<file path="config.mk">
export PLATFORM = asap7
export DESIGN_NAME = current_bank_accum
export DESIGN_NICKNAME = d
export VERILOG_FILES = /design/src/rtl/izh_pkg.sv /design/src/rtl/current_sat_add.sv /design/src/rtl/current_bank_accum.sv
export SDC_FILE = /design/constraint.sdc
export NUM_CORES = 2
export LEC_CHECK = 0
export ABC_AREA = 1
export BUFFER_PORTS_ARGS = -buffer_cell BUFx4_ASAP7_75t_R
export CAP_MARGIN = 30
export CORE_ASPECT_RATIO = 0.75
export CORE_UTILIZATION = 44
export CORNER = BC
export CTS_CLUSTER_SIZE = 12
export DETAILED_ROUTE_END_ITERATION = 6
export PLACE_DENSITY = 0.69
export SLEW_MARGIN = 20
export SYNTH_ARGS = -nofsm -noshare
export SYNTH_HDL_FRONTEND = slang
export SYNTH_SLANG_ARGS = --single-unit
</file>
<file path="constraint.sdc">
# times in ps, capacitances in fF
create_clock -name clk -period 1911 [get_ports clk]
set_clock_uncertainty 5 [all_clocks]
set_input_delay 382.2 -clock clk [delete_from_list [all_inputs] [get_ports clk]]
set_output_delay 382.2 -clock clk [all_outputs]
set_load 1 [all_outputs]
</file>
<file path="src/rtl/izh_pkg.sv">
`default_nettype none
// ============================================================================
//  Module   : izh_pkg
//  Purpose  : Shared types and helpers for the Izhikevich neuron array
//             current path: default current width, signed current type,
//             bank-store FSM state encoding and a saturating adder.
//  Ports    : none (package)
//  Revision : 1.0  initial release
// ============================================================================
package izh_pkg;

  localparam int CURRENT_W = 17;

  typedef logic signed [CURRENT_W-1:0] current_t;

  typedef enum logic [0:0] {
    IDLE  = 1'b0,
    CLEAR = 1'b1
  } state_t;

  typedef struct packed {
    current_t sum;
    logic     ovf;
  } sat_result_t;

  // Add two currents at CURRENT_W+1 bits. When sat_en is set and the true
  // sum does not fit, clamp to the most positive / most negative value and
  // flag it; otherwise the low CURRENT_W bits are returned (modulo wrap).
  function automatic sat_result_t sat_add(input current_t a,
                                          input current_t b,
                                          input logic     sat_en);
    logic signed [CURRENT_W:0] w_wide;
    sat_result_t               r;
    w_wide = {a[CURRENT_W-1], a} + {b[CURRENT_W-1], b};
    r.ovf  = sat_en & (w_wide[CURRENT_W] ^ w_wide[CURRENT_W-1]);
    if (r.ovf) begin
      r.sum = w_wide[CURRENT_W] ? {1'b1, {(CURRENT_W-1){1'b0}}}
                                : {1'b0, {(CURRENT_W-1){1'b1}}};
    end else begin
      r.sum = w_wide[CURRENT_W-1:0];
    end
    return r;
  endfunction

endpackage
`default_nettype wire

</file>
<file path="src/rtl/current_sat_add.sv">
`default_nettype none
// ============================================================================
//  Module   : current_sat_add
//  Purpose  : Combinational WIDTH-bit signed adder with optional clamping.
//  Ports    : a, b  in  WIDTH  signed operands
//             sum   out WIDTH  wrapped or clamped sum
//             ovf   out 1      set when a clamp was applied (0 if SAT_EN=0)
//  Revision : 1.0  initial release
// ============================================================================
module current_sat_add
  import izh_pkg::*;
#(
  parameter int WIDTH  = CURRENT_W,
  parameter bit SAT_EN = 1'b0
) (
  input  logic signed [WIDTH-1:0] a,
  input  logic signed [WIDTH-1:0] b,
  output logic signed [WIDTH-1:0] sum,
  output logic                    ovf
);

  generate
    if (WIDTH == CURRENT_W) begin : g_pkg_add
      // Native current width: reuse the shared package helper.
      sat_result_t w_res;
      assign w_res = sat_add(current_t'(a), current_t'(b), SAT_EN);
      assign sum   = w_res.sum;
      assign ovf   = w_res.ovf;
    end else begin : g_generic_add
      logic signed [WIDTH:0] w_wide;
      logic                  w_sign_mismatch;
      assign w_wide          = {a[WIDTH-1], a} + {b[WIDTH-1], b};
      // Top two bits differ exactly when the sum left the WIDTH-bit range.
      assign w_sign_mismatch = w_wide[WIDTH] ^ w_wide[WIDTH-1];
      assign ovf             = SAT_EN & w_sign_mismatch;
      assign sum             = ovf ? (w_wide[WIDTH] ? {1'b1, {(WIDTH-1){1'b0}}}
                                                    : {1'b0, {(WIDTH-1){1'b1}}})
                                   : w_wide[WIDTH-1:0];
    end
  endgenerate

endmodule
`default_nettype wire

</file>
<file path="src/rtl/current_bank_accum.sv">
`default_nettype none
// ============================================================================
//  Module   : current_bank_accum
//  Purpose  : Double-buffered synaptic current store. Bank I is read by the
//             neuron update; bank I_next is written/accumulated by spike
//             delivery. A swap exchanges the banks, then a DEPTH-cycle sweep
//             zeroes the new I_next.
//  Config   : define ICU_SATURATE_EN to clamp accumulations and drive the
//             sticky overflow flag; otherwise accumulation wraps and
//             overflow stays 0.
//  Ports    : clk, asyn_reset            clock, async active-high reset
//             swap / swap_ready          bank exchange handshake
//             i_next_write_*             write/accumulate into I_next
//             write_ready                writes accepted while high
//             i_read_tag/value           I bank read, 1-cycle latency
//             i_next_read_tag/value      I_next bank read, 1-cycle latency
//             overflow                   sticky saturation flag
//  Revision : 1.0  initial release
// ============================================================================
module current_bank_accum
  import izh_pkg::*;
#(
  parameter  int WIDTH = CURRENT_W,
  parameter  int DEPTH = 16,
  localparam int TAG_W = $clog2(DEPTH)
) (
  input  logic                    clk,
  input  logic                    asyn_reset,
  input  logic                    swap,
  output logic                    swap_ready,
  input  logic                    i_next_write_en,
  input  logic                    i_next_write_mode,
  input  logic [TAG_W-1:0]        i_next_write_tag,
  input  logic signed [WIDTH-1:0] i_next_write_value,
  output logic                    write_ready,
  input  logic [TAG_W-1:0]        i_read_tag,
  output logic signed [WIDTH-1:0] i_read_value,
  input  logic [TAG_W-1:0]        i_next_read_tag,
  output logic signed [WIDTH-1:0] i_next_read_value,
  output logic                    overflow
);

`ifdef ICU_SATURATE_EN
  localparam bit c_SAT_EN = 1'b1;
`else
  localparam bit c_SAT_EN = 1'b0;
`endif

  localparam logic [TAG_W-1:0] c_LAST_PTR = TAG_W'(DEPTH - 1);

  // r_bank[r_bank_sel] is I, r_bank[~r_bank_sel] is I_next.
  logic signed [WIDTH-1:0] r_bank [2][DEPTH];
  logic                    r_bank_sel;
  state_t                  r_state;
  logic [TAG_W-1:0]        r_clr_ptr;
  logic                    r_overflow;

  logic                    w_next_sel;
  logic                    w_idle;
  logic                    w_wr_in_range;
  logic                    w_rd_in_range;
  logic                    w_nrd_in_range;
  logic                    w_wr_accept;
  logic signed [WIDTH-1:0] w_acc_old;
  logic signed [WIDTH-1:0] w_add_sum;
  logic                    w_add_ovf;
  logic signed [WIDTH-1:0] w_wr_data;

  assign w_next_sel     = ~r_bank_sel;
  assign w_idle         = (r_state == IDLE);
  assign w_wr_in_range  = (int'(i_next_write_tag) < DEPTH);
  assign w_rd_in_range  = (int'(i_read_tag) < DEPTH);
  assign w_nrd_in_range = (int'(i_next_read_tag) < DEPTH);
  assign w_wr_accept    = w_idle & i_next_write_en & w_wr_in_range;

  assign w_acc_old = w_wr_in_range ? r_bank[w_next_sel][i_next_write_tag] : '0;

  current_sat_add #(
    .WIDTH  (WIDTH),
    .SAT_EN (c_SAT_EN)
  ) u_sat_add (
    .a   (w_acc_old),
    .b   (i_next_write_value),
    .sum (w_add_sum),
    .ovf (w_add_ovf)
  );

  assign w_wr_data = i_next_write_mode ? w_add_sum : i_next_write_value;

  assign swap_ready  = w_idle;
  assign write_ready = w_idle;
  assign overflow    = r_overflow;

  always_ff @(posedge clk or posedge asyn_reset) begin
    if (asyn_reset) begin
      for (int b = 0; b < 2; b++) begin
        for (int e = 0; e < DEPTH; e++) begin
          r_bank[b][e] <= '0;
        end
      end
      r_bank_sel        <= 1'b0;
      r_state           <= IDLE;
      r_clr_ptr         <= '0;
      r_overflow        <= 1'b0;
      i_read_value      <= '0;
      i_next_read_value <= '0;
    end else begin
      // Reads sample the arrays before this edge's write/swap/clear.
      i_read_value <= w_rd_in_range ? r_bank[r_bank_sel][i_read_tag] : '0;
      // During the sweep every I_next entry is either cleared or about to
      // be, so the whole bank reads as zero.
      i_next_read_value <= (w_idle && w_nrd_in_range)
                           ? r_bank[w_next_sel][i_next_read_tag] : '0;

      case (r_state)
        IDLE: begin
          // The write lands in the current I_next even when a swap is
          // accepted on the same edge, so it ends up in the new I.
          if (w_wr_accept) begin
            r_bank[w_next_sel][i_next_write_tag] <= w_wr_data;
          end
          if (w_wr_accept && i_next_write_mode && w_add_ovf) begin
            r_overflow <= 1'b1;
          end
          // Swap clears overflow last, so it wins over a same-cycle clamp.
          if (swap) begin
            r_bank_sel <= ~r_bank_sel;
            r_clr_ptr  <= '0;
            r_overflow <= 1'b0;
            r_state    <= CLEAR;
          end
        end
        CLEAR: begin
          r_bank[w_next_sel][r_clr_ptr] <= '0;
          if (r_clr_ptr == c_LAST_PTR) begin
            r_clr_ptr <= '0;
            r_state   <= IDLE;
          end else begin
            r_clr_ptr <= r_clr_ptr + TAG_W'(1);
          end
        end
        default: begin
          r_state <= IDLE;
        end
      endcase
    end
  end

endmodule
`default_nettype wire

</file>
---- Yosys cells after proc, flatten, opt, wreduce, memory -nomap -nowiden ----
Index checks and enable logic that the tools add are counted.
cells by class
  order comparisons ....................... 9
  bitwise logic cells ..................... 11
  add/subtract/negate cells ............... 2
  multiplexer cells ....................... 35
  eq/ne operators ......................... 3
  reduce and logical (&&, ||, !) cells .... 4
operator list
  kind                                                                      number
  272-bit two-way mux                                                       8
  544-bit one-hot mux with 2 select lines                                   1
  544-bit bitwise AND                                                       1
  544-bit bitwise mux                                                       1
  272-bit demux with 1-bit select                                           2
  544-bit two-way mux                                                       1
  544-bit NOT                                                               1
  17-bit binary-select mux with 4-bit select                                3
  17-bit two-way mux                                                        10
  17-bit demux with 4-bit select                                            2
  5-bit greater-or-equal comparator (second input constant)                 4
  4-bit NOT with 5-bit output                                               4
  17-bit adder                                                              1
  5-bit by 1-bit < comparator with 1-bit output (second input constant)     2
  4-bit two-way mux                                                         2
  4-bit one-hot mux with 2 select lines                                     1
  4-bit by 1-bit adder with 4-bit output (second input constant)            1
  4-bit equality test (second input constant)                               1
  2-bit greater-or-equal comparator (second input constant)                 2
  1-bit NOT with 2-bit output                                               2
  1-bit logical AND                                                         3
  1-bit two-way mux                                                         3
  2-bit by 1-bit < comparator with 1-bit output (second input constant)     1
  2-bit by 1-bit inequality test with 1-bit output (second input constant)  1
  other kinds (5)                                                           6
word-level totals
  word-level logic and storage cells ...... 102
  flip-flop bits (word level) ............. 585
  input bits .............................. 34
  output and inout bits ................... 37

---- Depth between registers and ports, before layout ----
  depth after elaboration ................. 13
  mapped depth ............................ 23
  gate-level depth less buffers ........... 19

---- By module ----
Synthesis repeated with hierarchy kept, for this count alone.
second synthesis, totals
  cells, all modules ...................... 5367
  area, all modules ....................... 673.027 sq um
by module, submodules not included
  module              area an instance (sq um)  cells an instance  sequential area each (sq um)  instances
  current_bank_accum  655.371                   5200               221.762                       1
  current_sat_add     17.656                    167                0.000                         1

---- Least setup slack after synthesis ----
OpenSTA, ideal clock, no wires.
  path type ............................... input to register
  start ................................... in i_next_write_tag[1]
  end ..................................... reg r_bank[352] (netlist name)
  stages .................................. 20
  slack ................................... 1177.9 ps
  required time ........................... 1890.2 ps
  setup time .............................. 15.8 ps
  buffers on the path ..................... 4
  data arrival time ....................... 712.3 ps
  cell sequence ........................... BUFx6f -> NOR2x2 -> BUFx6f -> BUFx3 -> OAI21x1 -> OAI21x1 -> OAI21x1 -> NAND2x1 -> NOR2x1 -> FAx1 -> INVx1 -> NOR3x1 -> AOI21x1 -> NOR2x1 -> NOR2x2 -> OAI21x1 -> XOR2x1 -> AOI21x1 -> BUFx6f -> OAI21x1
between the ends
  longest elaborated chain between the ends .. 10
  elaborated cells on any way between the ends .. 16
  those cells by class .................... add/sub (1); order compare (2); mux (11); bitwise (1); reduce/logical (1)
ends and longest elaborated chain
  item                                                                  line                                                 RTL
  start: declaration                                                    current_bank_accum.sv:33                             input logic [TAG_W-1:0] i_next_write_tag,
  4-bit NOT with 5-bit output (not written as such) *                   current_bank_accum.sv:76, current_bank_accum.sv:120
  parallel branches: the longest is 6 deep, another holds 17-bit adder  -
  544-bit bitwise mux *                                                 current_bank_accum.sv:120                            r_bank[w_next_sel][i_next_write_tag] <= w_wr_data;
  544-bit two-way mux *                                                 current_bank_accum.sv:119                            if (w_wr_accept) begin
  544-bit one-hot mux with 2 select lines *                             current_bank_accum.sv:115                            case (r_state)
  end signal: indexed assignment                                        current_bank_accum.sv:120
  end: declaration                                                      current_bank_accum.sv:52                             logic signed [WIDTH-1:0] r_bank [2][DEPTH];
Mark *: on every way between the ends. The select of a mux whose other input is x is not followed.
A chain may end at the register's enable or synchronous reset.

---- Final worst setup path ----
  start ................................... in i_next_write_tag[2]
  end ..................................... reg r_bank[229] (netlist name)
Same word-level chain as after synthesis.

==> results.toml <==
[outcome]
status = "finished with violations"
violations = "slew limit"

[power_and_ir_drop]
power_w = 0.001868
powerDensity_nw_per_um2 = 2647
pwr-share-clk_pct = 30.3
internal-power_w = 0.0009774
seqPwrFrac_pct = 20.5
p_sw_w = 0.0008902
ir_worst_vdd_uv = 1987
static-leakage-power_nw = 363.5
swShare_pct = 47.66
comb_power_share_pct = 49.2

[place]
portBuffers = 69
hpwl_mm = 15.34
place_area_um2 = 679.7
place_inst = 6009
place_congestion = 0.6603

[synth]
synth_top_area_share_pct = 33.18
seq_area_frac_synth_pct = 33.18
synth.distinct_cells = 47
avgSynthCellArea_um2 = 0.1237
synth_area_leaders = "DFFASRHQNx1, NAND2x1, OAI21x1"
ys.warnings.count = 1
yosysTopAreaCell = "DFFASRHQNx1"
ys_ff_latch = 584
synth_cells = 5393
synth_area_um2 = 667.3

[sta]
tightest_slew_ps = 342.3
setup_violations = 0
hold_slack_ps = 34.81
final_hold_viol_count = 0
fmax_mhz = 1110
setup_tns_ps = 0
slew_headroom_pct = -6.959
fin_crit_sh_pct = 47.15
maxSlewViolCount = 32
period_minus_slack_ps = 901.0
rsz0062_at_grt = "false"

[finish]
multi_input_area_um2 = 377.3
fin_nets = 5796
n_fill_cell = 7578
final_common_cell = "NAND2x1"
final_area_um2 = 705.7
syn_to_final_growth_pct = 5.749
regArea_um2 = 221.4
layout_common_cells = "NAND2x1, INVx1, DFFASRHQNx1, TIEHIx1, AO21x1"
antennaDiodeCount = 0
drive_gt1_share_pct = 13.02
final_cells = 6073

[global_route]
grt_use_total_pct = 15.75
grt.overflow.total = 0
grt_max_degree = 180
grt_pass1_wl_mm = 31.31
grt_pass1_vias = 44810

[worst_setup_path]
cp.arrival_ps = 949
crit_family = "buffers and inverters"
crit_fanout = 24
crit_path_end_kind = "flop"
ff2ff_path_depth = 17
worst_r2r_endpoint = "r_bank[229]$_DFFE_PP0P_"
slowest_stage = "INVx1"
rrSetupSlack_ps = 1080
crit_path_end = "r_bank[229]$_DFFE_PP0P_"
r2r_start = "r_bank_sel$_DFFE_PP0P_"
cp-start-kind = "input pin"
max_stage_delay_ps = 84
worstPathRequired_ps = 1960
worstSetupStartpoint = "i_next_write_tag[2]"
crit_cells = 17
cp_cell_sequence = "BUFx4 -> NOR2x2 -> BUFx3 -> INVx1 -> NOR2x2 -> NAND2x1 -> NAND2x1 -> NOR2x1 -> NAND3x1 -> XOR2x2 -> AOI21x1 -> NOR2x1 -> NOR2x2 -> XOR2x1 -> AO21x1 -> BUFx3 -> OAI22x1"
crit_type = "input pin to flop"
critPathMostFrequentCell = "NOR2x2"
crit_buf_inv = 4

[route]
avgRoutedWirePerCell_um = 3.759
drtPass1Iterations = 5
wl_m3_mm = 10.02
first_iter_violations = 1427
vias = 56070
wl_mm = 22.83
drc_errors = 0
drt-m2-wl_mm = 7.068
vias_per_cell = 9.233
wl_m4_mm = 5.104
postRouteAntennaNets = 0

[clock_tree]
cts_setup_buffers = 0
clk_pin_slew_worst_paths_ps = 10
cts.path.max_buffers = 3
cts_resized = 0
cts_buffers = 54
cts_max_level = 2
ctsRootBufferMaster = "BUFx16f"
clkSinkCount = 584
hold_buffers = 0
cts_tree = "done"
clock_latency_ps = 80

[floorplanning]
core_area_um2 = 1504
ios = 71
start_util_pct = 44.36
dieArea_um2 = 1678
fp.dieW_um = 46.97
fp.dieH_um = 35.73
rows = 124

[flow_run]
drv_cap = 0

[hold_path]
hp-class = "flop to flop"
layout make-up:
type | instances | share of cell area [%]
sequential | 584 | 31.37
tie | 585 | 3.626
multi-input combinational | 3678 | 53.46
timing repair buffer | 133 | 2.279
tap | 311 | 1.285
clock inverter | 2 | 0.03099
inverter | 725 | 4.616
clock buffer | 55 | 3.327
cell families (layout without fill, tap and decap cells):
| group | Yosys count | after routing | share of synthesized area (%) |
|---|---|---|---|
| AND/OR/NAND/NOR | 1543 | 1543 | 21.24 |
| AO/OA/AOI/OAI | 2114 | 2114 | 34.76 |
| flip-flops | 584 | 584 | 33.18 |
| XOR/XNOR | 19 | 19 | 0.4632 |
| buffers and inverters | 1129 | 915 | 10.29 |
| adder cells (fa/ha/maj) | 2 | 2 | 0.05025 |
| other | 2 | 585 | 0.01311 |
stage by stage:
stage,util (%),setup WS (ps)
final,46.91,1010
after global routing,46.91,1023
after CTS,46.76,1055
after detailed placement,45.19,978.2
after global placement,45.09,980.7
after floorplan,-,397.9
flip-flops by register name, summed over array words and instances, names as in the netlist:
name               cells
r_bank_sel             1
r_bank               544
r_clr_ptr              4
i_read_value          17
i_next_read_value     17
r_state                1
per-layer routing:
metal / track usage (%) / vias up / part of all wire, %
M7: 0 / - / 0
M6: 0.03316 / 0 / 0.24
M5: 2.494 / 41 / 2.5
M4: 9.381 / 538 / 22
M3: 28.77 / 6565 / 44
M2: 37.09 / 30750 / 31
M1: - / 18180 / -
Yosys cell counts (all sizes together):
library cell / n
BUF: 404
FA: 1
NOR3: 22
TIEHI: 1
AND5: 6
AO22: 85
NOR2: 300
INV: 725
XOR2: 19
AND3: 125
AOI211: 5
TIELO: 1
AO21: 575
OA22: 23
AOI22: 11
DFFASRHQN: 584
OA21: 311
NAND3: 36
OR4: 1
OA211: 18
AOI21: 227
AO32: 174
OR3: 5
OR2: 48
OAI22: 108
OAI21: 556
MAJ: 1
AND4: 13
AND2: 66
AO221: 19
AOI221: 2
NAND2: 921
power by group through the flow:
stage          Sequential (W)  Combinational, W  Clock (W)
2_1_floorplan        0.000381          0.000807          0
3_3_place_gp         0.000388          0.000873          0
3_5_place_dp         0.000388          0.000880          0
4_1_cts              0.000382          0.000882   0.000564
5_1_grt              0.000385          0.000934   0.000580
6_report             0.000383          0.000919   0.000566
worst min-delay path by stage:
stage                                 start                      end  slack, ps  cells past startpoint
CTS                 r_bank[143]$_DFFE_PP0P_  r_bank[143]$_DFFE_PP0P_         35                      1
finish              r_bank[109]$_DFFE_PP0P_  r_bank[109]$_DFFE_PP0P_         35                      1
global placement    r_bank[109]$_DFFE_PP0P_  r_bank[109]$_DFFE_PP0P_         34                      1
global route         r_bank[10]$_DFFE_PP0P_   r_bank[10]$_DFFE_PP0P_         36                      1
detailed placement  r_bank[143]$_DFFE_PP0P_  r_bank[143]$_DFFE_PP0P_         34                      1
floorplan            r_bank[41]$_DFFE_PP0P_   r_bank[41]$_DFFE_PP0P_         33                      1
worst register-to-register path: cells and delay by family, from the launching register on:
family	cells	stage delay (ps)
buffers and inverters	4	320
AND/OR/NAND/NOR	5	189
AO/OA/AOI/OAI	6	153
flip-flops	1	89
XOR/XNOR	2	50
No activity file was read; power rests on OpenSTA's default activity.
